## src/rtl/board_if.sv

```systemverilog
// Bundle of button, card-array and cursor signals between the board
// controller and its surroundings (debounced buttons in, per-card pulses out).
interface board_if #(
  parameter int ROWS   = 4,
  parameter int COLS   = 4,
  parameter int FACE_W = 3
);
  localparam int N  = ROWS * COLS;
  localparam int RW = $clog2(ROWS);
  localparam int CW = $clog2(COLS);
  localparam int PW = $clog2(N / 2 + 1);

  logic                  btn_up;
  logic                  btn_down;
  logic                  btn_left;
  logic                  btn_right;
  logic                  btn_s;
  logic [N*FACE_W-1:0]   faces;
  logic [N-1:0]          hidden;
  logic [N-1:0]          cur;
  logic [N-1:0]          s;
  logic [N-1:0]          mf;
  logic [N-1:0]          ms;
  logic [RW-1:0]         cur_row;
  logic [CW-1:0]         cur_col;
  logic [PW-1:0]         pairs_left;
  logic                  win;

  // Environment side: drives buttons and card state, observes controller outputs.
  modport master (
    output btn_up, btn_down, btn_left, btn_right, btn_s, faces, hidden,
    input  cur, s, mf, ms, cur_row, cur_col, pairs_left, win
  );

  // Controller side.
  modport slave (
    input  btn_up, btn_down, btn_left, btn_right, btn_s, faces, hidden,
    output cur, s, mf, ms, cur_row, cur_col, pairs_left, win
  );
endinterface

```

## src/rtl/board_ctrl.sv

```systemverilog
// Board controller for the link-link card game: owns the cursor, routes
// selections to the card under it, pairs two selections, compares their faces
// and issues match-success / match-failure pulses. Tracks pairs left and win.
module board_ctrl #(
  parameter int ROWS   = 4,
  parameter int COLS   = 4,
  parameter int FACE_W = 3
) (
  input  logic   clk,
  input  logic   rst,
  board_if.slave bus
);
  localparam int N  = ROWS * COLS;
  localparam int IW = $clog2(N);
  localparam int RW = $clog2(ROWS);
  localparam int CW = $clog2(COLS);
  localparam int PW = $clog2(N / 2 + 1);

  localparam logic [RW-1:0] ROW_LAST   = RW'(ROWS - 1);
  localparam logic [CW-1:0] COL_LAST   = CW'(COLS - 1);
  localparam logic [PW-1:0] PAIRS_INIT = PW'(N / 2);

  typedef enum logic [2:0] {
    IDLE   = 3'd0,
    ONE    = 3'd1,
    CHECK  = 3'd2,
    RESULT = 3'd3,
    DONE   = 3'd4
  } state_t;

  state_t          state_q, state_d;
  logic [RW-1:0]   row_q, row_d;
  logic [CW-1:0]   col_q, col_d;
  logic [N-1:0]    cur_q, cur_d;
  logic [N-1:0]    s_q, s_d;
  logic [N-1:0]    mf_q, mf_d;
  logic [N-1:0]    ms_q, ms_d;
  logic [PW-1:0]   pairs_q, pairs_d;
  logic            win_q, win_d;
  logic [IW-1:0]   first_q, first_d;
  logic [IW-1:0]   second_q, second_d;
  logic            eq_q, eq_d;

  logic [IW-1:0]     cur_idx_s;
  logic [IW-1:0]     next_idx_s;
  logic              move_en_s;
  logic              sel_ok_s;
  logic [FACE_W-1:0] face_a_s;
  logic [FACE_W-1:0] face_b_s;

  // Single-bit vector with bit idx set; used for cursor and card pulses.
  function automatic logic [N-1:0] onehot(input logic [IW-1:0] idx);
    logic [N-1:0] v;
    v      = {N{1'b0}};
    v[idx] = 1'b1;
    return v;
  endfunction

  // Linear card index under the cursor and the two latched face values.
  always_comb begin
    cur_idx_s = IW'(row_q) * IW'(COLS) + IW'(col_q);
    sel_ok_s  = bus.btn_s & ~bus.hidden[cur_idx_s];
    face_a_s  = bus.faces[first_q * FACE_W +: FACE_W];
    face_b_s  = bus.faces[second_q * FACE_W +: FACE_W];
  end

  // Next-state logic: pairing FSM, result pulses, pair counter and cursor moves.
  always_comb begin
    state_d   = state_q;
    row_d     = row_q;
    col_d     = col_q;
    s_d       = {N{1'b0}};
    mf_d      = {N{1'b0}};
    ms_d      = {N{1'b0}};
    pairs_d   = pairs_q;
    win_d     = win_q;
    first_d   = first_q;
    second_d  = second_q;
    eq_d      = eq_q;
    move_en_s = 1'b0;

    case (state_q)
      IDLE: begin
        move_en_s = 1'b1;
        if (sel_ok_s) begin
          s_d     = onehot(cur_idx_s);
          first_d = cur_idx_s;
          state_d = ONE;
        end else begin
          state_d = IDLE;
        end
      end
      ONE: begin
        move_en_s = 1'b1;
        if (sel_ok_s) begin
          s_d = onehot(cur_idx_s);
          if (cur_idx_s == first_q) begin
            state_d = IDLE;
          end else begin
            second_d = cur_idx_s;
            state_d  = CHECK;
          end
        end else begin
          state_d = ONE;
        end
      end
      CHECK: begin
        eq_d    = (face_a_s == face_b_s);
        state_d = RESULT;
      end
      RESULT: begin
        if (eq_q) begin
          ms_d = onehot(first_q) | onehot(second_q);
          if (pairs_q <= PW'(1)) begin
            pairs_d = {PW{1'b0}};
            win_d   = 1'b1;
            state_d = DONE;
          end else begin
            pairs_d = pairs_q - PW'(1);
            state_d = IDLE;
          end
        end else begin
          mf_d    = onehot(first_q) | onehot(second_q);
          state_d = IDLE;
        end
      end
      DONE: begin
        win_d   = 1'b1;
        state_d = DONE;
      end
      default: begin
        state_d = IDLE;
      end
    endcase

    // A select press in the same cycle always swallows any move.
    if (move_en_s && !bus.btn_s) begin
      if (bus.btn_up) begin
        row_d = (row_q == {RW{1'b0}}) ? ROW_LAST : row_q - RW'(1);
      end else if (bus.btn_down) begin
        row_d = (row_q == ROW_LAST) ? {RW{1'b0}} : row_q + RW'(1);
      end else if (bus.btn_left) begin
        col_d = (col_q == {CW{1'b0}}) ? COL_LAST : col_q - CW'(1);
      end else if (bus.btn_right) begin
        col_d = (col_q == COL_LAST) ? {CW{1'b0}} : col_q + CW'(1);
      end else begin
        row_d = row_q;
      end
    end else begin
      row_d = row_q;
    end

    next_idx_s = IW'(row_d) * IW'(COLS) + IW'(col_d);
    cur_d      = onehot(next_idx_s);
  end

  // State and output registers; reset aborts any pair in progress.
  always_ff @(posedge clk or posedge rst) begin
    if (rst) begin
      state_q  <= IDLE;
      row_q    <= {RW{1'b0}};
      col_q    <= {CW{1'b0}};
      cur_q    <= {{(N-1){1'b0}}, 1'b1};
      s_q      <= {N{1'b0}};
      mf_q     <= {N{1'b0}};
      ms_q     <= {N{1'b0}};
      pairs_q  <= PAIRS_INIT;
      win_q    <= 1'b0;
      first_q  <= {IW{1'b0}};
      second_q <= {IW{1'b0}};
      eq_q     <= 1'b0;
    end else begin
      state_q  <= state_d;
      row_q    <= row_d;
      col_q    <= col_d;
      cur_q    <= cur_d;
      s_q      <= s_d;
      mf_q     <= mf_d;
      ms_q     <= ms_d;
      pairs_q  <= pairs_d;
      win_q    <= win_d;
      first_q  <= first_d;
      second_q <= second_d;
      eq_q     <= eq_d;
    end
  end

  assign bus.cur        = cur_q;
  assign bus.s          = s_q;
  assign bus.mf         = mf_q;
  assign bus.ms         = ms_q;
  assign bus.cur_row    = row_q;
  assign bus.cur_col    = col_q;
  assign bus.pairs_left = pairs_q;
  assign bus.win        = win_q;
endmodule

```

## src/flat_wrapper.sv

```systemverilog
// flat-port wrapper written by rule: the top's interface ports become plain ports
module board_ctrl_flat 
#(
  parameter int ROWS   = 4,
  parameter int COLS   = 4,
  parameter int FACE_W = 3
)
  (clk, rst, bus_btn_up, bus_btn_down, bus_btn_left, bus_btn_right, bus_btn_s, bus_faces, bus_hidden, bus_cur, bus_s, bus_mf, bus_ms, bus_cur_row, bus_cur_col, bus_pairs_left, bus_win);
  board_if #(.ROWS(ROWS), .COLS(COLS), .FACE_W(FACE_W)) bus_i ();
  input  logic clk;
  input  logic rst;
  input wire logic [$bits(bus_i.btn_up)-1:0] bus_btn_up;
  input wire logic [$bits(bus_i.btn_down)-1:0] bus_btn_down;
  input wire logic [$bits(bus_i.btn_left)-1:0] bus_btn_left;
  input wire logic [$bits(bus_i.btn_right)-1:0] bus_btn_right;
  input wire logic [$bits(bus_i.btn_s)-1:0] bus_btn_s;
  input wire logic [$bits(bus_i.faces)-1:0] bus_faces;
  input wire logic [$bits(bus_i.hidden)-1:0] bus_hidden;
  output wire logic [$bits(bus_i.cur)-1:0] bus_cur;
  output wire logic [$bits(bus_i.s)-1:0] bus_s;
  output wire logic [$bits(bus_i.mf)-1:0] bus_mf;
  output wire logic [$bits(bus_i.ms)-1:0] bus_ms;
  output wire logic [$bits(bus_i.cur_row)-1:0] bus_cur_row;
  output wire logic [$bits(bus_i.cur_col)-1:0] bus_cur_col;
  output wire logic [$bits(bus_i.pairs_left)-1:0] bus_pairs_left;
  output wire logic [$bits(bus_i.win)-1:0] bus_win;
  assign bus_i.btn_up = bus_btn_up;
  assign bus_i.btn_down = bus_btn_down;
  assign bus_i.btn_left = bus_btn_left;
  assign bus_i.btn_right = bus_btn_right;
  assign bus_i.btn_s = bus_btn_s;
  assign bus_i.faces = bus_faces;
  assign bus_i.hidden = bus_hidden;
  assign bus_cur = bus_i.cur;
  assign bus_s = bus_i.s;
  assign bus_mf = bus_i.mf;
  assign bus_ms = bus_i.ms;
  assign bus_cur_row = bus_i.cur_row;
  assign bus_cur_col = bus_i.cur_col;
  assign bus_pairs_left = bus_i.pairs_left;
  assign bus_win = bus_i.win;
  board_ctrl #(.ROWS(ROWS), .COLS(COLS), .FACE_W(FACE_W)) u_core (.clk(clk), .rst(rst), .bus(bus_i));
endmodule
```

## config.mk

```make
export PLATFORM = asap7
export DESIGN_NAME = board_ctrl_flat
export DESIGN_NICKNAME = d
export VERILOG_FILES = /design/src/rtl/board_if.sv /design/src/rtl/board_ctrl.sv /design/src/flat_wrapper.sv
export SDC_FILE = /design/constraint.sdc
export NUM_CORES = 1
export LEC_CHECK = 0
export BUFFER_PORTS_ARGS = -buffer_cell BUFx3_ASAP7_75t_R
export CAP_MARGIN = 20
export CORE_MARGIN = 1.5
export CORE_UTILIZATION = 51
export CORNER = TC
export CTS_BUF_LIST = BUFx8_ASAP7_75t_R BUFx16f_ASAP7_75t_R
export DETAILED_ROUTE_END_ITERATION = 8
export GPL_TIMING_DRIVEN = 0
export PLACE_DENSITY_LB_ADDON = 0.1
export SLEW_MARGIN = 25
export SYNTH_ARGS = -nofsm -noshare
export SYNTH_HDL_FRONTEND = slang
export SYNTH_SLANG_ARGS = --single-unit
```

## constraint.sdc

```tcl
# times in ps, capacitances in fF
create_clock -name clk -period 730 [get_ports clk]
set_clock_uncertainty 15 [all_clocks]
set_input_delay 109.5 -clock clk [delete_from_list [all_inputs] [get_ports clk]]
set_output_delay 109.5 -clock clk [all_outputs]
set_load 2 [all_outputs]
```

## asap7_excerpts/config.mk

```make
# Excerpt of asap7/config.mk
# The design's config.mk overrides what is set with ?=.
export DONT_USE_CELLS          = *x1p*_ASAP7* *xp*_ASAP7*
export DONT_USE_CELLS          += SDF* ICG*
export PLACE_DENSITY ?= 0.60
export MIN_ROUTING_LAYER       ?= M2
export MIN_CLK_ROUTING_LAYER   ?= M4
export MAX_ROUTING_LAYER       ?= M7
```

## asap7_excerpts/tech.lef

```lef
# Excerpt of asap7/lef/asap7_tech_1x_201209.lef
LAYER M2
  TYPE ROUTING ;
  DIRECTION HORIZONTAL ;
  WIDTH 0.018 ;
  PITCH 0.045 0.036 ;
END M2
LAYER M3
  TYPE ROUTING ;
  DIRECTION VERTICAL ;
  PITCH 0.036 ;
  WIDTH 0.018 ;
END M3
LAYER M4
  TYPE ROUTING ;
  DIRECTION HORIZONTAL ;
  PITCH 0.048 ;
  WIDTH 0.024 ;
END M4
LAYER M5
  TYPE ROUTING ;
  DIRECTION VERTICAL ;
  PITCH 0.048 ;
  WIDTH 0.024 ;
END M5
LAYER M6
  TYPE ROUTING ;
  DIRECTION HORIZONTAL ;
  PITCH 0.064 ;
  WIDTH 0.032 ;
END M6
LAYER M7
  TYPE ROUTING ;
  DIRECTION VERTICAL ;
  PITCH 0.064 ;
  WIDTH 0.032 ;
  TYPE ROUTING ;
  DIRECTION VERTICAL ;
END M7
# Excerpt of asap7/lef/asap7sc7p5t_28_R_1x_220121a.lef
SITE asap7sc7p5t
  CLASS CORE ;
  SIZE 0.054 BY 0.270 ;
END asap7sc7p5t
```

## asap7_excerpts/setRC.tcl

```tcl
# Excerpt of asap7/setRC.tcl
# kohm/um and fF/um, for estimates until the routed wires are extracted.
set_layer_rc -layer M2 -resistance 4.62311E-02 -capacitance 1.84542E-01
set_layer_rc -layer M3 -resistance 3.63251E-02 -capacitance 1.53955E-01
set_layer_rc -layer M4 -resistance 2.03083E-02 -capacitance 1.89434E-01
set_layer_rc -layer M5 -resistance 1.93005E-02 -capacitance 1.71593E-01
set_layer_rc -layer M6 -resistance 1.18619E-02 -capacitance 1.76146E-01
set_layer_rc -layer M7 -resistance 1.25311E-02 -capacitance 1.47030E-01
set_wire_rc -signal -resistance 3.23151E-02 -capacitance 1.73323E-01
set_wire_rc -clock -resistance 5.13971E-02 -capacitance 1.44549E-01
```

## asap7_excerpts/cells.lib

```liberty
/* An excerpt, not the whole library; the values are those that the flow read. It holds, for a
   selection of cell families, the type with the most total area after synthesis of run 1. It also
   covers part of the worst setup path after layout of run 1. Some of that path's arcs have their
   delay table, with only the index points near the path's slews and loads. Of an arc's conditions,
   only those that set its delay on the path are kept. Units and nominal conditions, the same in
   each file, are given once. Other cells, attributes and tables are omitted. */
/* asap7/lib/NLDM/asap7sc7p5t_INVBUF_RVT_TT_nldm_220122.lib.gz */
library (asap7sc7p5t_INVBUF_RVT_TT_nldm_211120) {
  delay_model : table_lookup;
  capacitive_load_unit (1,ff);
  leakage_power_unit : "1pW";
  time_unit : "1ps";
  voltage_unit : "1V";
  nom_temperature : 25;
  nom_voltage : 0.7;
  operating_conditions (PVT_0P7V_25C) {
    process : 1;
    temperature : 25;
    voltage : 0.7;
  }
  lu_table_template (delay_template_7x7_x1) {
    variable_1 : input_net_transition;
    variable_2 : total_output_net_capacitance;
  }
  cell (BUFx2_ASAP7_75t_R) {
    area : 0.0729;
    pin (Y) {
      direction : output;
      function : "A";
      timing () {
        related_pin : "A";
        timing_sense : positive_unate;
        timing_type : combinational;
        cell_fall (delay_template_7x7_x1) {
          index_1 ("40, 80");
          index_2 ("5.76, 11.52, 23.04");
          values ( \
            "38.7057, 48.4234, 67.1997", \
            "48.1008, 57.9234, 76.8625" \
          );
        }
      }
    }
    pin (A) {
      direction : input;
      capacitance : 0.534279;
      rise_capacitance : 0.534279;
      fall_capacitance : 0.53423;
    }
  }
  cell (INVx1_ASAP7_75t_R) {
    area : 0.04374;
    pin (Y) {
      direction : output;
      function : "!A";
      timing () {
        related_pin : "A";
        timing_sense : negative_unate;
        timing_type : combinational;
        cell_fall (delay_template_7x7_x1) {
          index_1 ("40, 80, 160");
          index_2 ("1.44, 2.88, 5.76, 11.52");
          values ( \
            "17.8226, 24.5832, 35.049, 53.655", \
            "23.7179, 33.1966, 47.1425, 68.0362", \
            "31.2389, 44.3655, 63.7283, 92.1292" \
          );
        }
      }
    }
    pin (A) {
      direction : input;
      capacitance : 0.619928;
      rise_capacitance : 0.619928;
      fall_capacitance : 0.619647;
    }
  }
}
/* asap7/lib/NLDM/asap7sc7p5t_OA_RVT_TT_nldm_211120.lib.gz */
library (asap7sc7p5t_OA_RVT_TT_nldm_211120) {
  lu_table_template (delay_template_7x7_x1) {
    variable_1 : input_net_transition;
    variable_2 : total_output_net_capacitance;
  }
  cell (OA211x2_ASAP7_75t_R) {
    area : 0.11664;
    leakage_power () {
      value : 158.446;
    }
    pin (Y) {
      direction : output;
      function : "(A1 * B * C) + (A2 * B * C)";
      timing () {
        related_pin : "C";
        timing_sense : positive_unate;
        timing_type : combinational;
        when : "(A1 * A2 * B)";
        cell_fall (delay_template_7x7_x1) {
          index_1 ("20, 40");
          index_2 ("1.44, 2.88, 5.76");
          values ( \
            "42.104, 46.1781, 52.5883", \
            "49.774, 53.8421, 60.2916" \
          );
        }
      }
    }
    pin (A1) {
      direction : input;
      capacitance : 0.488092;
      rise_capacitance : 0.483123;
      fall_capacitance : 0.488092;
    }
    pin (A2) {
      direction : input;
      capacitance : 0.516908;
      rise_capacitance : 0.516651;
      fall_capacitance : 0.516908;
    }
    pin (B) {
      direction : input;
      capacitance : 0.393812;
      rise_capacitance : 0.393812;
      fall_capacitance : 0.387549;
    }
    pin (C) {
      direction : input;
      capacitance : 0.404454;
      rise_capacitance : 0.404454;
      fall_capacitance : 0.395856;
    }
  }
}
/* asap7/lib/NLDM/asap7sc7p5t_SEQ_RVT_TT_nldm_220123.lib */
library (asap7sc7p5t_SEQ_RVT_TT_nldm_220123) {
  lu_table_template (delay_template_7x7) {
    variable_1 : input_net_transition;
    variable_2 : total_output_net_capacitance;
  }
  cell (DFFASRHQNx1_ASAP7_75t_R) {
    area : 0.37908;
    leakage_power () {
      value : 288.555;
    }
    pin (QN) {
      direction : output;
      function : "IQN";
      timing () {
        related_pin : "CLK";
        timing_sense : non_unate;
        timing_type : rising_edge;
        cell_rise (delay_template_7x7) {
          index_1 ("5, 10, 20");
          index_2 ("1.44, 2.88, 5.76");
          values ( \
            "56.4726, 65.0016, 79.1087", \
            "58.1956, 66.7304, 80.8384", \
            "61.5683, 70.0939, 84.197" \
          );
        }
      }
    }
    pin (CLK) {
      direction : input;
      capacitance : 0.462899;
      rise_capacitance : 0.462899;
      fall_capacitance : 0.461096;
    }
    pin (D) {
      direction : input;
      capacitance : 0.561679;
      rise_capacitance : 0.561679;
      fall_capacitance : 0.558755;
    }
    pin (RESETN) {
      direction : input;
      capacitance : 0.73979;
      rise_capacitance : 0.73979;
      fall_capacitance : 0.737324;
    }
    pin (SETN) {
      direction : input;
      capacitance : 1.07945;
      rise_capacitance : 1.07724;
      fall_capacitance : 1.07945;
    }
    ff (IQN,IQNN) {
      clear : "!SETN";
      clocked_on : "CLK";
      next_state : "!D";
      preset : "!RESETN";
    }
  }
}
/* asap7/lib/NLDM/asap7sc7p5t_SIMPLE_RVT_TT_nldm_211120.lib.gz */
library (asap7sc7p5t_SIMPLE_RVT_TT_nldm_211120) {
  lu_table_template (delay_template_7x7_x1) {
    variable_1 : input_net_transition;
    variable_2 : total_output_net_capacitance;
  }
  cell (AND4x1_ASAP7_75t_R) {
    area : 0.10206;
    pin (Y) {
      direction : output;
      function : "(A * B * C * D)";
      timing () {
        related_pin : "B";
        timing_sense : positive_unate;
        timing_type : combinational;
        cell_rise (delay_template_7x7_x1) {
          index_1 ("10, 20");
          index_2 ("0.72, 1.44");
          values ( \
            "29.0644, 33.2194", \
            "31.2459, 35.3909" \
          );
        }
      }
    }
    pin (A) {
      direction : input;
      capacitance : 0.59462;
      rise_capacitance : 0.593463;
      fall_capacitance : 0.59462;
    }
    pin (B) {
      direction : input;
      capacitance : 0.552521;
      rise_capacitance : 0.552521;
      fall_capacitance : 0.541169;
    }
    pin (C) {
      direction : input;
      capacitance : 0.549304;
      rise_capacitance : 0.549304;
      fall_capacitance : 0.53609;
    }
    pin (D) {
      direction : input;
      capacitance : 0.567779;
      rise_capacitance : 0.567779;
      fall_capacitance : 0.554802;
    }
  }
  cell (NAND2x1_ASAP7_75t_R) {
    area : 0.08748;
    leakage_power () {
      value : 91.2355;
    }
    pin (Y) {
      direction : output;
      function : "(!A) + (!B)";
    }
    pin (A) {
      direction : input;
      capacitance : 0.990183;
      rise_capacitance : 0.990183;
      fall_capacitance : 0.953971;
    }
    pin (B) {
      direction : input;
      capacitance : 0.990331;
      rise_capacitance : 0.988843;
      fall_capacitance : 0.990331;
    }
  }
  cell (OR4x1_ASAP7_75t_R) {
    area : 0.10206;
    pin (Y) {
      direction : output;
      function : "(A) + (B) + (C) + (D)";
      timing () {
        related_pin : "C";
        timing_sense : positive_unate;
        timing_type : combinational;
        cell_fall (delay_template_7x7_x1) {
          index_1 ("5, 10, 20");
          index_2 ("0.72, 1.44");
          values ( \
            "35.9731, 40.037", \
            "37.0221, 41.0928", \
            "39.0437, 43.1296" \
          );
        }
      }
    }
    pin (A) {
      direction : input;
      capacitance : 0.596175;
      rise_capacitance : 0.596175;
      fall_capacitance : 0.592498;
    }
    pin (B) {
      direction : input;
      capacitance : 0.551855;
      rise_capacitance : 0.541074;
      fall_capacitance : 0.551855;
    }
    pin (C) {
      direction : input;
      capacitance : 0.547777;
      rise_capacitance : 0.537029;
      fall_capacitance : 0.547777;
    }
    pin (D) {
      direction : input;
      capacitance : 0.567232;
      rise_capacitance : 0.554792;
      fall_capacitance : 0.567232;
    }
  }
  cell (XNOR2x2_ASAP7_75t_R) {
    area : 0.16038;
    pin (Y) {
      direction : output;
      function : "(A * B) + (!A * !B)";
      timing () {
        related_pin : "B";
        timing_sense : negative_unate;
        timing_type : combinational;
        when : "!A";
        cell_rise (delay_template_7x7_x1) {
          index_1 ("5, 10");
          index_2 ("1.44, 2.88");
          values ( \
            "28.2009, 31.5034", \
            "29.7374, 33.0178" \
          );
        }
      }
    }
    pin (A) {
      direction : input;
      capacitance : 0.972655;
      rise_capacitance : 0.968393;
      fall_capacitance : 0.972655;
    }
    pin (B) {
      direction : input;
      capacitance : 0.940348;
      rise_capacitance : 0.940348;
      fall_capacitance : 0.83577;
    }
  }
}
```

* The excerpt's cells in the synthesized netlist of run 1
Instances and area:
- DFFASRHQNx1 | number 85, area of all instances 32.222 µm²
- OA211x2 | number 52, area of all instances 6.065 µm²
- NAND2x1 | number 68, area of all instances 5.949 µm²
- INVx1 | number 115, area of all instances 5.030 µm²
- BUFx2 | number 20, area of all instances 1.458 µm²
- XNOR2x2 | number 7, area of all instances 1.123 µm²
- OR4x1 | number 7, area of all instances 0.714 µm²
- AND4x1 | number 4, area of all instances 0.408 µm²
- types not in the excerpt (28) | number 212, area of all instances 21.637 µm²
- all cells | number 570, area of all instances 74.606 µm²

* Cell delays on the worst setup path of the routed design of run 1
Loads are pin plus wire capacitance. Wire resistance can move a delay away from a plain table lookup.
Start of the path: path kind register to register, launch clock arrival 53.4 ps
Arc by arc:
- DFFASRHQNx1 | timing arc CLK to QN, edge in and out rise to rise, wire delay to the input 0.0 ps, slew at the input 16.6 ps, fanout 6, load capacitance 4.46 fF, cell delay 76.2 ps
- INVx1 | timing arc A to Y, edge in and out rise to fall, wire delay to the input 1.2 ps, slew at the input 55.2 ps, fanout 6, load capacitance 4.29 fF, cell delay 33.3 ps
- BUFx2 | timing arc A to Y, edge in and out fall to fall, wire delay to the input 0.7 ps, slew at the input 42.3 ps, fanout 10, load capacitance 7.61 fF, cell delay 42.0 ps
- OA211x2 | timing arc C to Y, edge in and out fall to fall, wire delay to the input 0.9 ps, slew at the input 32.2 ps, fanout 1, load capacitance 0.70 fF, cell delay 44.7 ps
- OR4x1 | timing arc C to Y, edge in and out fall to fall, wire delay to the input 0.1 ps, slew at the input 12.9 ps, fanout 1, load capacitance 0.65 fF, cell delay 37.2 ps
- AND3x1 | timing arc B to Y, edge in and out fall to fall, wire delay to the input 0.0 ps, slew at the input 13.5 ps, fanout 1, load capacitance 0.89 fF, cell delay 18.1 ps
- XNOR2x2 | timing arc B to Y, edge in and out fall to rise, wire delay to the input 0.1 ps, slew at the input 9.4 ps, fanout 1, load capacitance 1.52 fF, cell delay 29.6 ps
- AND4x1 | timing arc B to Y, edge in and out rise to rise, wire delay to the input 0.3 ps, slew at the input 12.9 ps, fanout 1, load capacitance 0.63 fF, cell delay 29.2 ps
- OR2x2 | timing arc A to Y, edge in and out rise to rise, wire delay to the input 0.0 ps, slew at the input 13.7 ps, fanout 1, load capacitance 0.63 fF, cell delay 19.8 ps
At the end point: arrival 387.0 ps, required time 751.9 ps, path slack 364.9 ps

==> results of run 1 <==
==> path summary, 6_finish.rpt <==
kind / start / to / slack [ps] / cells past startpoint
setup / recovery: u_core.second_q[0] / u_core.eq_q / 365 / 8
hold / removal: u_core.bus.pairs_left[3] / u_core.bus.pairs_left[3] / 58 / 2
setup reg to reg: u_core.second_q[0] / u_core.eq_q / 365 / 8
hold reg to reg: u_core.bus.pairs_left[3] / u_core.bus.pairs_left[3] / 58 / 2
max in group asynchronous: rst / u_core.bus.ms[3] / 564 / 3
min in group asynchronous: rst / u_core.bus.pairs_left[2] / 59 / 2
==> power by group through the flow <==
stage | clock network (µW) | registers [µW] | logic (µW)
3_3_place_gp | 0 | 152 | 448
6_report | 98.4 | 150 | 455
2_1_floorplan | 0 | 149 | 370
5_1_grt | 104 | 151 | 474
4_1_cts | 100 | 150 | 454
3_5_place_dp | 0 | 152 | 453
==> stage by stage <==
step                area [µm²]  utilization [%]  hold WS (ps)
floorplan                 78.3                -          62.0
global placement          93.4             65.3          56.1
detailed placement        94.0             65.7          57.8
finish                    96.2             67.3          58.3
CTS                       96.2             67.3          57.3
global route              96.2             67.3          56.6
==> registers in the layout (all words and copies together), names as in the netlist <==
name,count
u_core.bus.cur,16
u_core.bus.mf,16
u_core.bus.ms,16
u_core.bus.s,16
u_core.bus.pairs_left,4
u_core.first_q,4
u_core.second_q,4
u_core.state_q,3
u_core.bus.cur_col,2
u_core.bus.cur_row,2
u_core.bus.win,1
u_core.eq_q,1
==> metal layers <==
metal	GRT usage [%]	vias up	wire, µm
M1	-	2238	-
M2	19.0	3081	597
M3	18.9	408	854
M4	2.93	105	151
M5	3.04	0	88
M6	0	0	0
M7	0	-	0
==> layout by cell type (no fill, tap or decap), types with 3 or more instances in the layout <==
cell type and instances:
AND2x2_ASAP7_75t_R 61, AND3x1_ASAP7_75t_R 20, AND4x1_ASAP7_75t_R 4, AND4x2_ASAP7_75t_R 10, AND5x1_ASAP7_75t_R 3, AO21x1_ASAP7_75t_R 13, AO32x1_ASAP7_75t_R 10, AOI21x1_ASAP7_75t_R 6
AOI22x1_ASAP7_75t_R 3, BUFx2_ASAP7_75t_R 20, BUFx3_ASAP7_75t_R 146, BUFx6f_ASAP7_75t_R 6, BUFx8_ASAP7_75t_R 10, DFFASRHQNx1_ASAP7_75t_R 85, INVx1_ASAP7_75t_R 114, INVx2_ASAP7_75t_R 5
INVx3_ASAP7_75t_R 4, NAND2x1_ASAP7_75t_R 68, NOR2x1_ASAP7_75t_R 22, OA211x2_ASAP7_75t_R 52, OA21x2_ASAP7_75t_R 5, OA33x2_ASAP7_75t_R 6, OR2x2_ASAP7_75t_R 6, OR3x1_ASAP7_75t_R 13
OR4x1_ASAP7_75t_R 7, TIEHIx1_ASAP7_75t_R 85, XNOR2x2_ASAP7_75t_R 7, XOR2x2_ASAP7_75t_R 5
==> cells by family after synthesis <==
family	Yosys count
AOI/OAI and AO/OA	101
xor gates and xnor gates	12
buffers and inverters	154
DFF	85
other	1
and+or+nand+nor	217
==> final cells by class <==
type	count	area [µm²]	area share, %
repair buffers	145	13.2	13.7
clock inverters	6	0.452	0.470
multi-input cells	330	33.4	34.8
inverters	119	5.35	5.56
tie cells	85	3.72	3.86
clock buffers	10	1.75	1.82
well taps	88	2.57	2.67
plain buffers	35	3.57	3.71
flip-flops and latches	85	32.2	33.5
==> worst register-to-register path, stage delays in order, from the launching register on <==
cell and delay (ps):
DFFASRHQNx1_ASAP7_75t_R 76, INVx1_ASAP7_75t_R 35, BUFx2_ASAP7_75t_R 43, OA211x2_ASAP7_75t_R 46
OR4x1_ASAP7_75t_R 37, AND3x1_ASAP7_75t_R 18, XNOR2x2_ASAP7_75t_R 30, AND4x1_ASAP7_75t_R 30
OR2x2_ASAP7_75t_R 20
==> flow_results.org, run 1 <==
** Floorplanning
- The die covers ~230 µm².
- The die is about 15 µm tall.
- Overall die width :: 15.1 µm
- Effective utilization at floorplan :: between 50% and 60%
- IO Pins :: ~140
- Core area :: between 100 and 150 µm²
- Row generation in the floorplan step produced 44 rows.

** Cells and area
- Of the cells placed in the final design, the portion with a size suffix greater than 1 is between 40 and 50%.
- 0 antenna diodes ended up in the layout.
- Net total in the final layout :: approximately 900
- Fillcell total :: around 810
- Final std cells w/o fill :: about 900
- From synthesis to final layout, the design area changed by 29.0%.

** Logic synthesis
- Cell area after synthesis :: approximately 75 µm²
- Number of warning messages in the yosys log :: 1
- By instance count, the leading cell after synthesis is INVx1_ASAP7_75t_R.
- By area the synthesized netlist is led by DFFASRHQNx1_ASAP7_75t_R (43%), OA211x2_ASAP7_75t_R (8.1%), NAND2x1_ASAP7_75t_R (8.0%), AND2x2_ASAP7_75t_R (7.2%), INVx1_ASAP7_75t_R (6.7%).
- For this run, the leading register cell type out of synthesis is DFFASRHQNx1_ASAP7_75t_R.
- Most frequent cells after synthesis :: INVx1_ASAP7_75t_R (115), DFFASRHQNx1_ASAP7_75t_R (85), NAND2x1_ASAP7_75t_R (68)
- After synthesis the netlist holds a flip-flop and latch count of between 80 and 90.
- Synthesis produced 570 cells.
- Synthesis instantiated 36 different standard cells from the library.
- Counting flops with an async set or reset pin after synthesis yields a share of 100%.
- Largest family of logic cells by synthesized area :: simple AND/OR/NAND/NOR gates
- The synthesized netlist devotes 0% of its cell area to adder and majority cells.
- Proportion of synthesized chip area in sequential cells :: between 40% and 50%
- Simple-gate portion of the synthesized area :: 26.4%
- Of all cell types, the one taking the most synthesized area is DFFASRHQNx1_ASAP7_75t_R.
- The top cell type by area accounts for ~43% of the synthesized area.
- Post-Synthesis Mean Instance Area :: 0.131 µm²
- Synthesized-area fraction occupied by ao, oa, aoi and oai cells :: ~16%
- Summing the areas of all xor and xnor instances in the mapped netlist gives approximately 2.6% of the synthesized area.

** Global route
- First-pass GRT wire length :: about 2.7 mm
- Entering global routing, the biggest net connects 32 pins.
- Remaining global-route overflow :: 0
- The number of global-route vias before repair was about 5600.
- Across every metal layer, demand over resource in global routing totals around 9.0%.

** Power
- Of the total power, combinational logic draws 64.7%.
- In this run the power spent charging and discharging nets is 299 µW.
- Leakage power total :: 0.0775 µW
- Peak VDD IR :: ~1.8 mV
- Of the total power, the clock network draws between 10 and 15%.
- Power Total :: about 700 µW
- Cell Int Power :: 404 µW
- Fraction of power consumed by sequential logic :: 21.3%
- For this design the ratio of total power to cell area is between 7000 and 8000 mW/mm².
- Fraction of power spent switching nets :: between 40 and 50%

** Critical path
- Critical path endpoint category :: flop
- Together, buffers and inverters on the worst path number 2.
- Of all nets on the critical path, the largest fanout is 10.
- Endpoint required time on the critical path :: roughly 750 ps
- CP max-delay cell :: DFFASRHQNx1_ASAP7_75t_R
- Traced cell by cell, the critical path runs through INVx1 -> BUFx2 -> OA211x2 -> OR4x1 -> AND3x1 -> XNOR2x2 -> AND4x1 -> OR2x2.
- For the worst setup path, the data arrival time is 387 ps.
- For this run, the slowest stage of the critical path takes around 76 ps.
- Crit-path leading delay family :: simple AND/OR/NAND/NOR gates
- Type of the worst setup path :: flop to flop
- STA classifies the critical path startpoint as a flop.

** Clocking
- Clock slew at reported path FFs :: roughly 17 ps
- Number of sinks on the clock net :: 85
- Post-CTS setup buffer count :: 0
- Clock buffer count from CTS :: 9
- TritonCTS built the clock tree.
- The tree is rooted in a BUFx8_ASAP7_75t_R.
- Counting along the longest clock path gives a buffer depth of 2.
- The H-tree was split into 3 levels.
- Gates resized, CTS repair :: 0
- For the worst-skew pair, the clock arrives at the later sink with an insertion delay of approximately 55 ps.
- CTS hold repair buffers :: 0

** Timing
- Worst-case headroom to the max-slew limit :: 68.3%
- At the pin with the least slew margin, the transition time is 101 ps.
- Sum of negative setup slack :: 0 ps
- Ratio of final minimum period to clock period :: 50.0%
- Setup repair after global routing left no endpoint under its margin.
- The clock period could shrink to about 370 ps.
- Finish-stage setup viols :: 0
- Final worst slack :: about 360 ps
- Slew Limit Fails :: 0
- Timing would allow up to about 2.7 GHz.
- The number of hold violations in the final report was 0.

** Worst hold path
- The min-delay analysis places its worst path in the category flop to flop.

** Place
- Post-Place Cells :: just under 900
- Prior to clock tree synthesis, the placed netlist has a worst setup slack of roughly 370 ps.
- Detailed placement ended at an HPWL of approximately 1.3 mm.
- During placement, the flow inserted port buffers numbering approximately 140.
- The congestion estimate from routability-driven global placement came to 0.542.

** Outcome
- The run finished with clean final reports.

** Route
- Number of detailed-route iterations in the first pass :: 4
- Final wirelength :: ~1.7 mm
- Dividing the detail-routed wire length by the instance count gives around 1.9 µm.
- Total via count in the routed design :: between 5000 and 6000
- The count of nets left with antenna violations once routing finished came out at 0.
- Initial DRC count :: ~200
- Drt via density :: between 6 and 7
- After detailed routing, the number of remaining DRC violations is 0.

** Job
- Max-cap violations in this run came to 0.
Note: power is estimated with default switching activity, not from simulation.
==> inputs of run 2 (changes only) <==
--- a/config.mk
+++ b/config.mk
@@ -5,6 +5,7 @@
 export SDC_FILE = /design/constraint.sdc
 export NUM_CORES = 1
 export LEC_CHECK = 0
+export ABC_AREA = 1
 export BUFFER_PORTS_ARGS = -buffer_cell BUFx3_ASAP7_75t_R
 export CAP_MARGIN = 20
 export CORE_MARGIN = 1.5
==> constraint.sdc (replaced) <==
# times in ps, capacitances in fF
create_clock -name clk -period 380 [get_ports clk]
set_clock_uncertainty 15 [all_clocks]
set_input_delay 57 -clock clk [delete_from_list [all_inputs] [get_ports clk]]
set_output_delay 57 -clock clk [all_outputs]
set_load 2 [all_outputs]
==> flow_results.org, run 2 <==
** Critical path
- Setup slack on the worst reg-to-reg path comes out at 33 ps.
- The worst setup path is launched from a flop.
- For the worst setup path, the data required time is 401 ps.
- Worst-path maximum fanout :: 9
- STA classifies the critical path endpoint as a flop.
- Depth of the worst register-to-register path :: 9
- Arrival time reported for the critical path endpoint :: 368 ps
- The worst register-to-register path ends at u_core.second_q[1].
- RR Startpoint :: u_core.bus.cur_col[1]
- The worst setup path is of the flop to flop kind.

** Logic synthesis
- A synthesized cell averages about 0.12 µm².
- Fraction of synthesized cell area taken by the top area cell type :: between 30 and 40%
- Most frequent cells after synthesis :: INVx1_ASAP7_75t_R (138), NAND2x1_ASAP7_75t_R (117), NOR2x1_ASAP7_75t_R (98)
- In this run the cell area of the synthesized design comes to roughly 85 µm².
- The most common cell in the synthesized netlist is INVx1_ASAP7_75t_R.
- Share of synthesized flip-flops with an asynchronous set or reset :: 100%
- The share of the Yosys chip area taken by registers is between 30% and 40%.
- Number of warning messages in the yosys log :: 1
- In the synthesized netlist, the number of instances is roughly 690.
- Most used flip-flop cell after synthesis :: DFFASRHQNx1_ASAP7_75t_R
- Number of distinct library cell variants in the gate-level netlist after synthesis :: 31
- Number of synthesized register bits :: 85
- Summed over all instances, the cell type with the most area after synthesis is DFFASRHQNx1_ASAP7_75t_R.
- By area the synthesized netlist is led by DFFASRHQNx1_ASAP7_75t_R (38%), NAND2x1_ASAP7_75t_R (12%), NOR2x1_ASAP7_75t_R (10%), OAI21x1_ASAP7_75t_R (7.8%), INVx1_ASAP7_75t_R (7.1%).

** Floorplanning
- The floorplan step defined a die boundary enclosing 253 µm².
- Overall die width :: between 15 and 20 µm
- IO Pins :: between 100 and 150
- Measured along the y axis, the die boundary spans about 16 µm.
- The core region is 163 µm².
- Effective utilization at floorplan :: 52.2%
- In this run the core area contains 47 standard-cell rows.

** Timing
- Headroom to the max-slew limit came out at approximately 71%.
- After layout, the worst setup slack is 33.4 ps.
- Ratio of final minimum period to clock period :: roughly 91%
- The routed design could run at a clock period as short as ~350 ps.
- Worst hold slack across all endpoints :: 12.3 ps
- For the pin with the worst max-slew slack, the measured transition is about 94 ps.
- Setup violations remaining at the end of the flow were counted as 0.
- Final hold violation count :: 0
- The number of max-slew violations in the final report was 0.
- Setup repair after global routing left no endpoint under its margin.
- Sum of negative setup slack :: 0 ps
- Timing would allow up to roughly 2.9 GHz.

** Global route
- Number of global-route vias before repair :: between 6000 and 7000
- Entering global routing, the biggest net connects 37 pins.
- Global routing finished with a remaining overflow of 0.
- In the global route stage, overall resource usage came out at approximately a tenth.
- First-pass GRT wire length :: just over 3 mm

** Route
- Residual DRC :: 0
- Number of detailed-route iterations in the first pass :: 4
- Drt via density :: 6.15
- Average routed wire per standard cell :: approximately 1.8 µm
- Remaining antenna violation count after routing :: 0
- Final wirelength :: 1.90 mm
- Total via count in the routed design :: about 6300
- For this block, the initial DRC count from the detailed router was a little over 80.

** Power
- Combinational logic is responsible for 66.7% of the overall power.
- Cell Int Power :: 718 µW
- Sequential cells burn around a fifth of the power.
- Fraction of power spent switching nets :: between 50% and 60%
- Across the VDD grid, the largest voltage drop is between 4 and 5 mV.
- After layout, the design draws a total of roughly 1500 µW.
- Leakage power total :: 0.0776 µW
- Power density over the cells :: 14100 mW/mm²
- The share of total power dissipated in the clock network is 13.2%.
- Net Switching :: ~790 µW

** Clocking
- H-tree lvl count :: 3
- Root Buffer Master :: BUFx8_ASAP7_75t_R
- Clock latency on the worst-skew pair :: about 55 ps
- The clock net in this run drives a total of between 80 and 90 sinks.
- Clock tree synthesis inserted a total of 9 buffers.
- TritonCTS built the clock tree.
- Gates resized, CTS repair :: 0
- Clock slew at reported path FFs :: roughly 18 ps
- In this run the deepest clock path goes through 2 buffers.

** Place
- Half-perimeter wire length after placement :: 1.57 mm
- The count of buffers added on input and output ports is around 140.
- Setup slack after placement :: ~34 ps
- At the end of routability-driven placement, the weighted congestion stood at around 0.57.

** Cells and area
- The area growth from synthesis to layout is 25.9%.
- Diodes inserted :: 0
- The library cell used most frequently in the layout, excluding fill and tap cells, is BUFx3_ASAP7_75t_R.
- Fraction of final layout cells sized beyond drive strength 1 :: a little over a quarter
- Post-layout util :: between 60% and 70%
- In the layout the commonest cells are BUFx3_ASAP7_75t_R (151), INVx1_ASAP7_75t_R (138), NAND2x1_ASAP7_75t_R (117).
- For this run, the post-layout net count is approximately 1000.

** Job
- Max-cap violations in this run came to 0.

** Outcome
- Status :: finished clean

** Worst hold path
- Type of the worst min-delay path :: input pin to asynchronous set/reset pin
-- run 2: cell count changes after synthesis, sizes merged, moves of 11 or more --
cell / before / now
BUF: 35 / 23
NAND2: 68 / 117
NOR2: 22 / 101
OAI21: 2 / 57
OR3: 13 / 2
OA211: 52 / 1
AOI21: 6 / 51
AND4: 14 / 3
AND2: 63 / 34
INV: 119 / 147
-- run 2: metal layers --
layer  GRT usage (%)  routed length [µm]  vias to the layer above
M7                 0                   0                        -
M6                 0                   0                        0
M5              2.95                 102                        0
M4              3.02                 191                      100
M3              19.2                 921                      383
M2              20.5                 685                     3351
M1                 -                   -                     2509
-- run 2: worst max path at each step --
stage	cells past startpoint	slack, ps	to	startpoint
floorplan	8	57	u_core.bus.s[0]	u_core.bus.cur_col[0]
global placement	9	37	u_core.second_q[1]	u_core.bus.cur_col[0]
detailed placement	9	34	u_core.second_q[1]	u_core.bus.cur_col[1]
CTS	8	34	u_core.bus.s[2]	u_core.bus.cur_col[0]
global route	8	22	u_core.bus.s[2]	u_core.bus.cur_col[0]
finish	9	33	u_core.second_q[1]	u_core.bus.cur_col[1]
-- run 2: area by class of cell --
cell class              count  area (µm²)
fillers                   921        56.0
multi-input cells         435        44.1
flip-flops and latches     85        32.2
repair buffers            146        13.2
inverters                 147        6.69
tie cells                  85        3.72
well taps                  94        2.74
plain buffers              23        2.03
clock buffers              11        1.92
clock inverters             5       0.423
-- run 2: logic make-up after synthesis --
logic type,count (synthesis),synth area share (%)
flops,85,37.9
compound gates,141,19.9
buf+inv,170,10.2
other cells,1,0.0514
xor+xnor,7,1.32
simple gates,287,30.6
-- run 2: critical path, cell delays in order, from the launching register on --
cell and delay, ps:
DFFASRHQNx1_ASAP7_75t_R 90, NOR2x1_ASAP7_75t_R 46, AOI22x1_ASAP7_75t_R 24, NAND2x1_ASAP7_75t_R 20, AOI21x1_ASAP7_75t_R 12, NAND2x1_ASAP7_75t_R 19
NOR2x2_ASAP7_75t_R 33, INVx3_ASAP7_75t_R 33, OAI21x1_ASAP7_75t_R 16, NAND2x1_ASAP7_75t_R 14
-- run 2: per-stage QoR --
step,instance area [µm²],instances
global placement,104,1012
finish,107,1031
global route,107,1031
detailed placement,105,1014
CTS,107,1031
floorplan,88.8,775
-- run 2: power groups by stage --
stage	sequential [µW]	combinational [µW]	clock, µW
floorplan	303	820	0
global placement	307	992	0
detailed placement	309	1000	0
CTS	303	1010	201
global route	306	1050	211
finish	303	1010	199
-- run 2: repair_timing --
| item | in CTS | in global routing |
|---|---|---|
| setup buffers | 0 | 0 |
| endpoints found under the hold margin | 6 | 0 |
| hold buffers | 1 | 0 |
==> inputs of run 3 (changes only) <==
--- a/config.mk
+++ b/config.mk
@@ -6,8 +6,9 @@
 export NUM_CORES = 1
 export LEC_CHECK = 0
 export ABC_AREA = 1
-export BUFFER_PORTS_ARGS = -buffer_cell BUFx3_ASAP7_75t_R
+export BUFFER_PORTS_ARGS = -buffer_cell BUFx2_ASAP7_75t_R
 export CAP_MARGIN = 20
+export CORE_ASPECT_RATIO = 1.75
 export CORE_MARGIN = 1.5
 export CORE_UTILIZATION = 51
 export CORNER = TC
@@ -15,7 +16,7 @@
 export DETAILED_ROUTE_END_ITERATION = 8
 export GPL_TIMING_DRIVEN = 0
 export PLACE_DENSITY_LB_ADDON = 0.1
-export SLEW_MARGIN = 25
+export SLEW_MARGIN = 20
 export SYNTH_ARGS = -nofsm -noshare
 export SYNTH_HDL_FRONTEND = slang
 export SYNTH_SLANG_ARGS = --single-unit
==> flow_results.org, run 3 (synthesis gave the netlist of run 2 again) <==
** Clocking
- Clock tree synthesis found a total of 85 sinks.
- Gates resized, CTS repair :: 0
- Clock latency on the worst-skew pair :: between 50 and 60 ps
- After clock tree synthesis, the clock-pin slew on the worst setup and hold paths is ~18 ps.
- Clock buffer count from CTS :: 9
- Post-CTS setup buffer count :: 0
- Root Buffer Master :: BUFx8_ASAP7_75t_R
- Clk buf depth :: 2
- H-tree lvl count :: 3
- CTS tree :: built

** Critical path
- The slowest stage of the critical path is the DFFASRHQNx1_ASAP7_75t_R cell.
- Most frequent CP cell :: NOR2x2_ASAP7_75t_R
- Slack of the worst reg-to-reg path :: between 30 and 40 ps
- Together, buffers and inverters on the worst path number 2.
- Critical Path Source :: u_core.bus.cur_col[0]
- RR Startpoint :: u_core.bus.cur_col[0]
- In this run the worst path has a maximum fanout of 10.
- STA classifies the critical path startpoint as a flop.
- For the worst setup path, the data arrival time is 367 ps.
- The signal on the critical path passes through INVx5 -> NOR2x2 -> AO22x1 -> OAI21x1 -> NAND2x1 -> NOR2x2 -> BUFx6f -> AND3x2.
- On the critical path the largest part of the delay comes from simple AND/OR/NAND/NOR gates.
- Measured in cells, the most critical reg-to-reg path has a length of 8.
- The setup path with the least slack is of type flop to flop.
- STA classifies the critical path endpoint as a flop.
- Capturing point of the worst reg2reg path :: u_core.bus.s[2]
- CP peak stage delay :: between 90 and 100 ps
- Endpoint required time on the critical path :: between 400 and 500 ps

** Global route
- First-pass GRT wire length :: around 3.2 mm
- In the global route stage, overall resource usage came out at 9.70%.
- Entering global routing, the biggest net connects 37 pins.
- Remaining global-route overflow :: 0
- The number of global-route vias before repair is between 6000 and 7000.

** Floorplanning
- Row count :: 62
- Core area :: approximately 160 µm²
- The initial utilization of the core area, before any placement, comes to roughly 52%.
- Die Y-Extent :: ~20 µm
- Overall die width :: roughly 13 µm
- Die area :: between 200 and 300 µm²
- IO Pins :: between 100 and 150

** Route
- Wire segments on M4 add up to between 100 and 150 µm in the final route.
- Total via count in the routed design :: between 6000 and 7000
- The routed design has 2.04 mm of wire.
- In this run, the number of DRC markers left after iteration 0 of detailed routing was between 100 and 150.
- Dividing the detail-routed wire length by the instance count gives about 1.9 µm.
- Drt via density :: a little under 6
- Highest metal layer used by the detailed router :: M5
- Number of detailed-route iterations in the first pass :: 3
- In this run the remaining antenna-violating nets after routing total 0.
- For this run, design rule violations remaining after detail routing come to 0.
- M2 Routed Length :: between 600 and 700 µm
- Summed over all nets, wire length on M3 after detailed routing comes to around 1.2 mm.

** Timing
- The routed design could run at a clock period as short as 344 ps.
- Sum of negative setup slack :: 0 ps
- The number of max-slew violations in the final report is 0.
- Measured against its own limit, the worst slew margin works out to 70.0%.
- Final hold violation count :: 0
- At the pin with the least slew margin, the transition time is roughly 96 ps.
- Static timing analysis puts the maximum clock frequency at 2.91 GHz.
- Ratio of final minimum period to clock period :: approximately 91%
- Finish-stage setup viols :: 0
- Setup repair after global routing left no endpoint under its margin.

** Power
- The design draws 1500 µW.
- Across the VDD grid, the largest voltage drop is around 5.5 mV.
- Leakage power total :: just over 0.07 µW
- For this design the ratio of total power to cell area is approximately 14000 mW/mm².

** Place
- Routability-driven placement finished with a final weighted congestion of just over 0.6.
- Placed instance area :: between 100 and 150 µm²
- After legalization and detailed placement, the total HPWL measured 1.71 mm.
- Input/output buffers :: approximately 140

** Cells and area
- Net total in the final layout :: between 1000 and 1500
- In the final layout, the share of cells above drive strength 1 is a little over a quarter.
- Cells fill around 65% of the core in the end.
- The repair_antennas step left the layout with diodes totalling 0.
- Commonest cells after routing, fill and taps aside :: BUFx2_ASAP7_75t_R (155), INVx1_ASAP7_75t_R (137), NAND2x1_ASAP7_75t_R (117)
- Leaving out fill and tap cells, the most frequent cell in the layout is BUFx2_ASAP7_75t_R.
- Post-synthesis to final-layout area growth :: 24.7%
- With fillers left out, the area of the finished cells amounts to between 100 and 150 µm².

** Outcome
- The run finished with clean final reports.

** Worst hold path
- Type of the worst min-delay path :: input pin to asynchronous set/reset pin

** Job
- Maximum Capacitance Violations :: 0
==> run 3: cell types whose count changed in the layout (fill, tap and decap cells not counted) <==
cell and change:
BUFx2_ASAP7_75t_R +143, BUFx3_ASAP7_75t_R -143, INVx2_ASAP7_75t_R +2, BUFx8_ASAP7_75t_R -1
CKINVDCx6p67_ASAP7_75t_R +1, INVx1_ASAP7_75t_R -1, INVx3_ASAP7_75t_R -1
==> run 3: area by class of cell <==
cell class | count | area (µm²)
Fill cell | 982 | 56.7
Multi-Input combinational cell | 435 | 44.1
Sequential cell | 85 | 32.2
Timing Repair Buffer | 146 | 11.1
Inverter | 147 | 6.69
Tie cell | 85 | 3.72
Tap cell | 124 | 3.62
Buffer | 23 | 2.03
Clock buffer | 10 | 1.75
Clock inverter | 6 | 0.773
==> run 3: power by group <==
group | internal (µW) | total (µW) | leakage [µW] | switching [µW]
sequential | 260 | 303 | 0.0126 | 43.3
clock | 97.9 | 198 | 0.00305 | 100
combinational | 336 | 994 | 0.0550 | 658
==> run 3: what timing repair did <==
| action | CTS | global route |
|---|---|---|
| endpoints found under the setup margin | 0 | 0 |
| hold endpoints to repair | 14 | 0 |
| hold buffers | 1 | 0 |
==> run 3: per-stage QoR <==
step / setup WS (ps) / hold WS, ps / instances
2_1_floorplan: 57.0 / 38.7 / 775
3_3_place_gp: 33.6 / 41.0 / 1042
3_5_place_dp: 34.5 / 40.9 / 1044
4_1_cts: 34.3 / 9.70 / 1061
5_1_grt: 22.5 / 11.4 / 1061
6_report: 36.1 / 12.7 / 1061
==> run 3: worst register-to-register path, stage by stage (launching register included) <==
cell and delay [ps]:
DFFASRHQNx1_ASAP7_75t_R 93, INVx5_ASAP7_75t_R 29, NOR2x2_ASAP7_75t_R 23, AO22x1_ASAP7_75t_R 38, OAI21x1_ASAP7_75t_R 15, NAND2x1_ASAP7_75t_R 14
NOR2x2_ASAP7_75t_R 35, BUFx6f_ASAP7_75t_R 35, AND3x2_ASAP7_75t_R 31
==> run 3: how the worst max path moves through the flow <==
stage                          to  slack, ps  depth (start not counted)
2_1_floorplan     u_core.bus.s[0]         57                          8
3_3_place_gp   u_core.second_q[1]         34                          9
3_5_place_dp   u_core.second_q[1]         34                          9
4_1_cts           u_core.bus.s[2]         34                          8
5_1_grt        u_core.second_q[1]         22                          9
6_report          u_core.bus.s[2]         36                          8
==> run 3: routing by layer <==
metal / vias up / GRT usage, %
M7: - / 0
M6: 0 / 0
M5: 0 / 3.87
M4: 105 / 2.55
M3: 289 / 23.8
M2: 3383 / 16.1
M1: 2509 / -
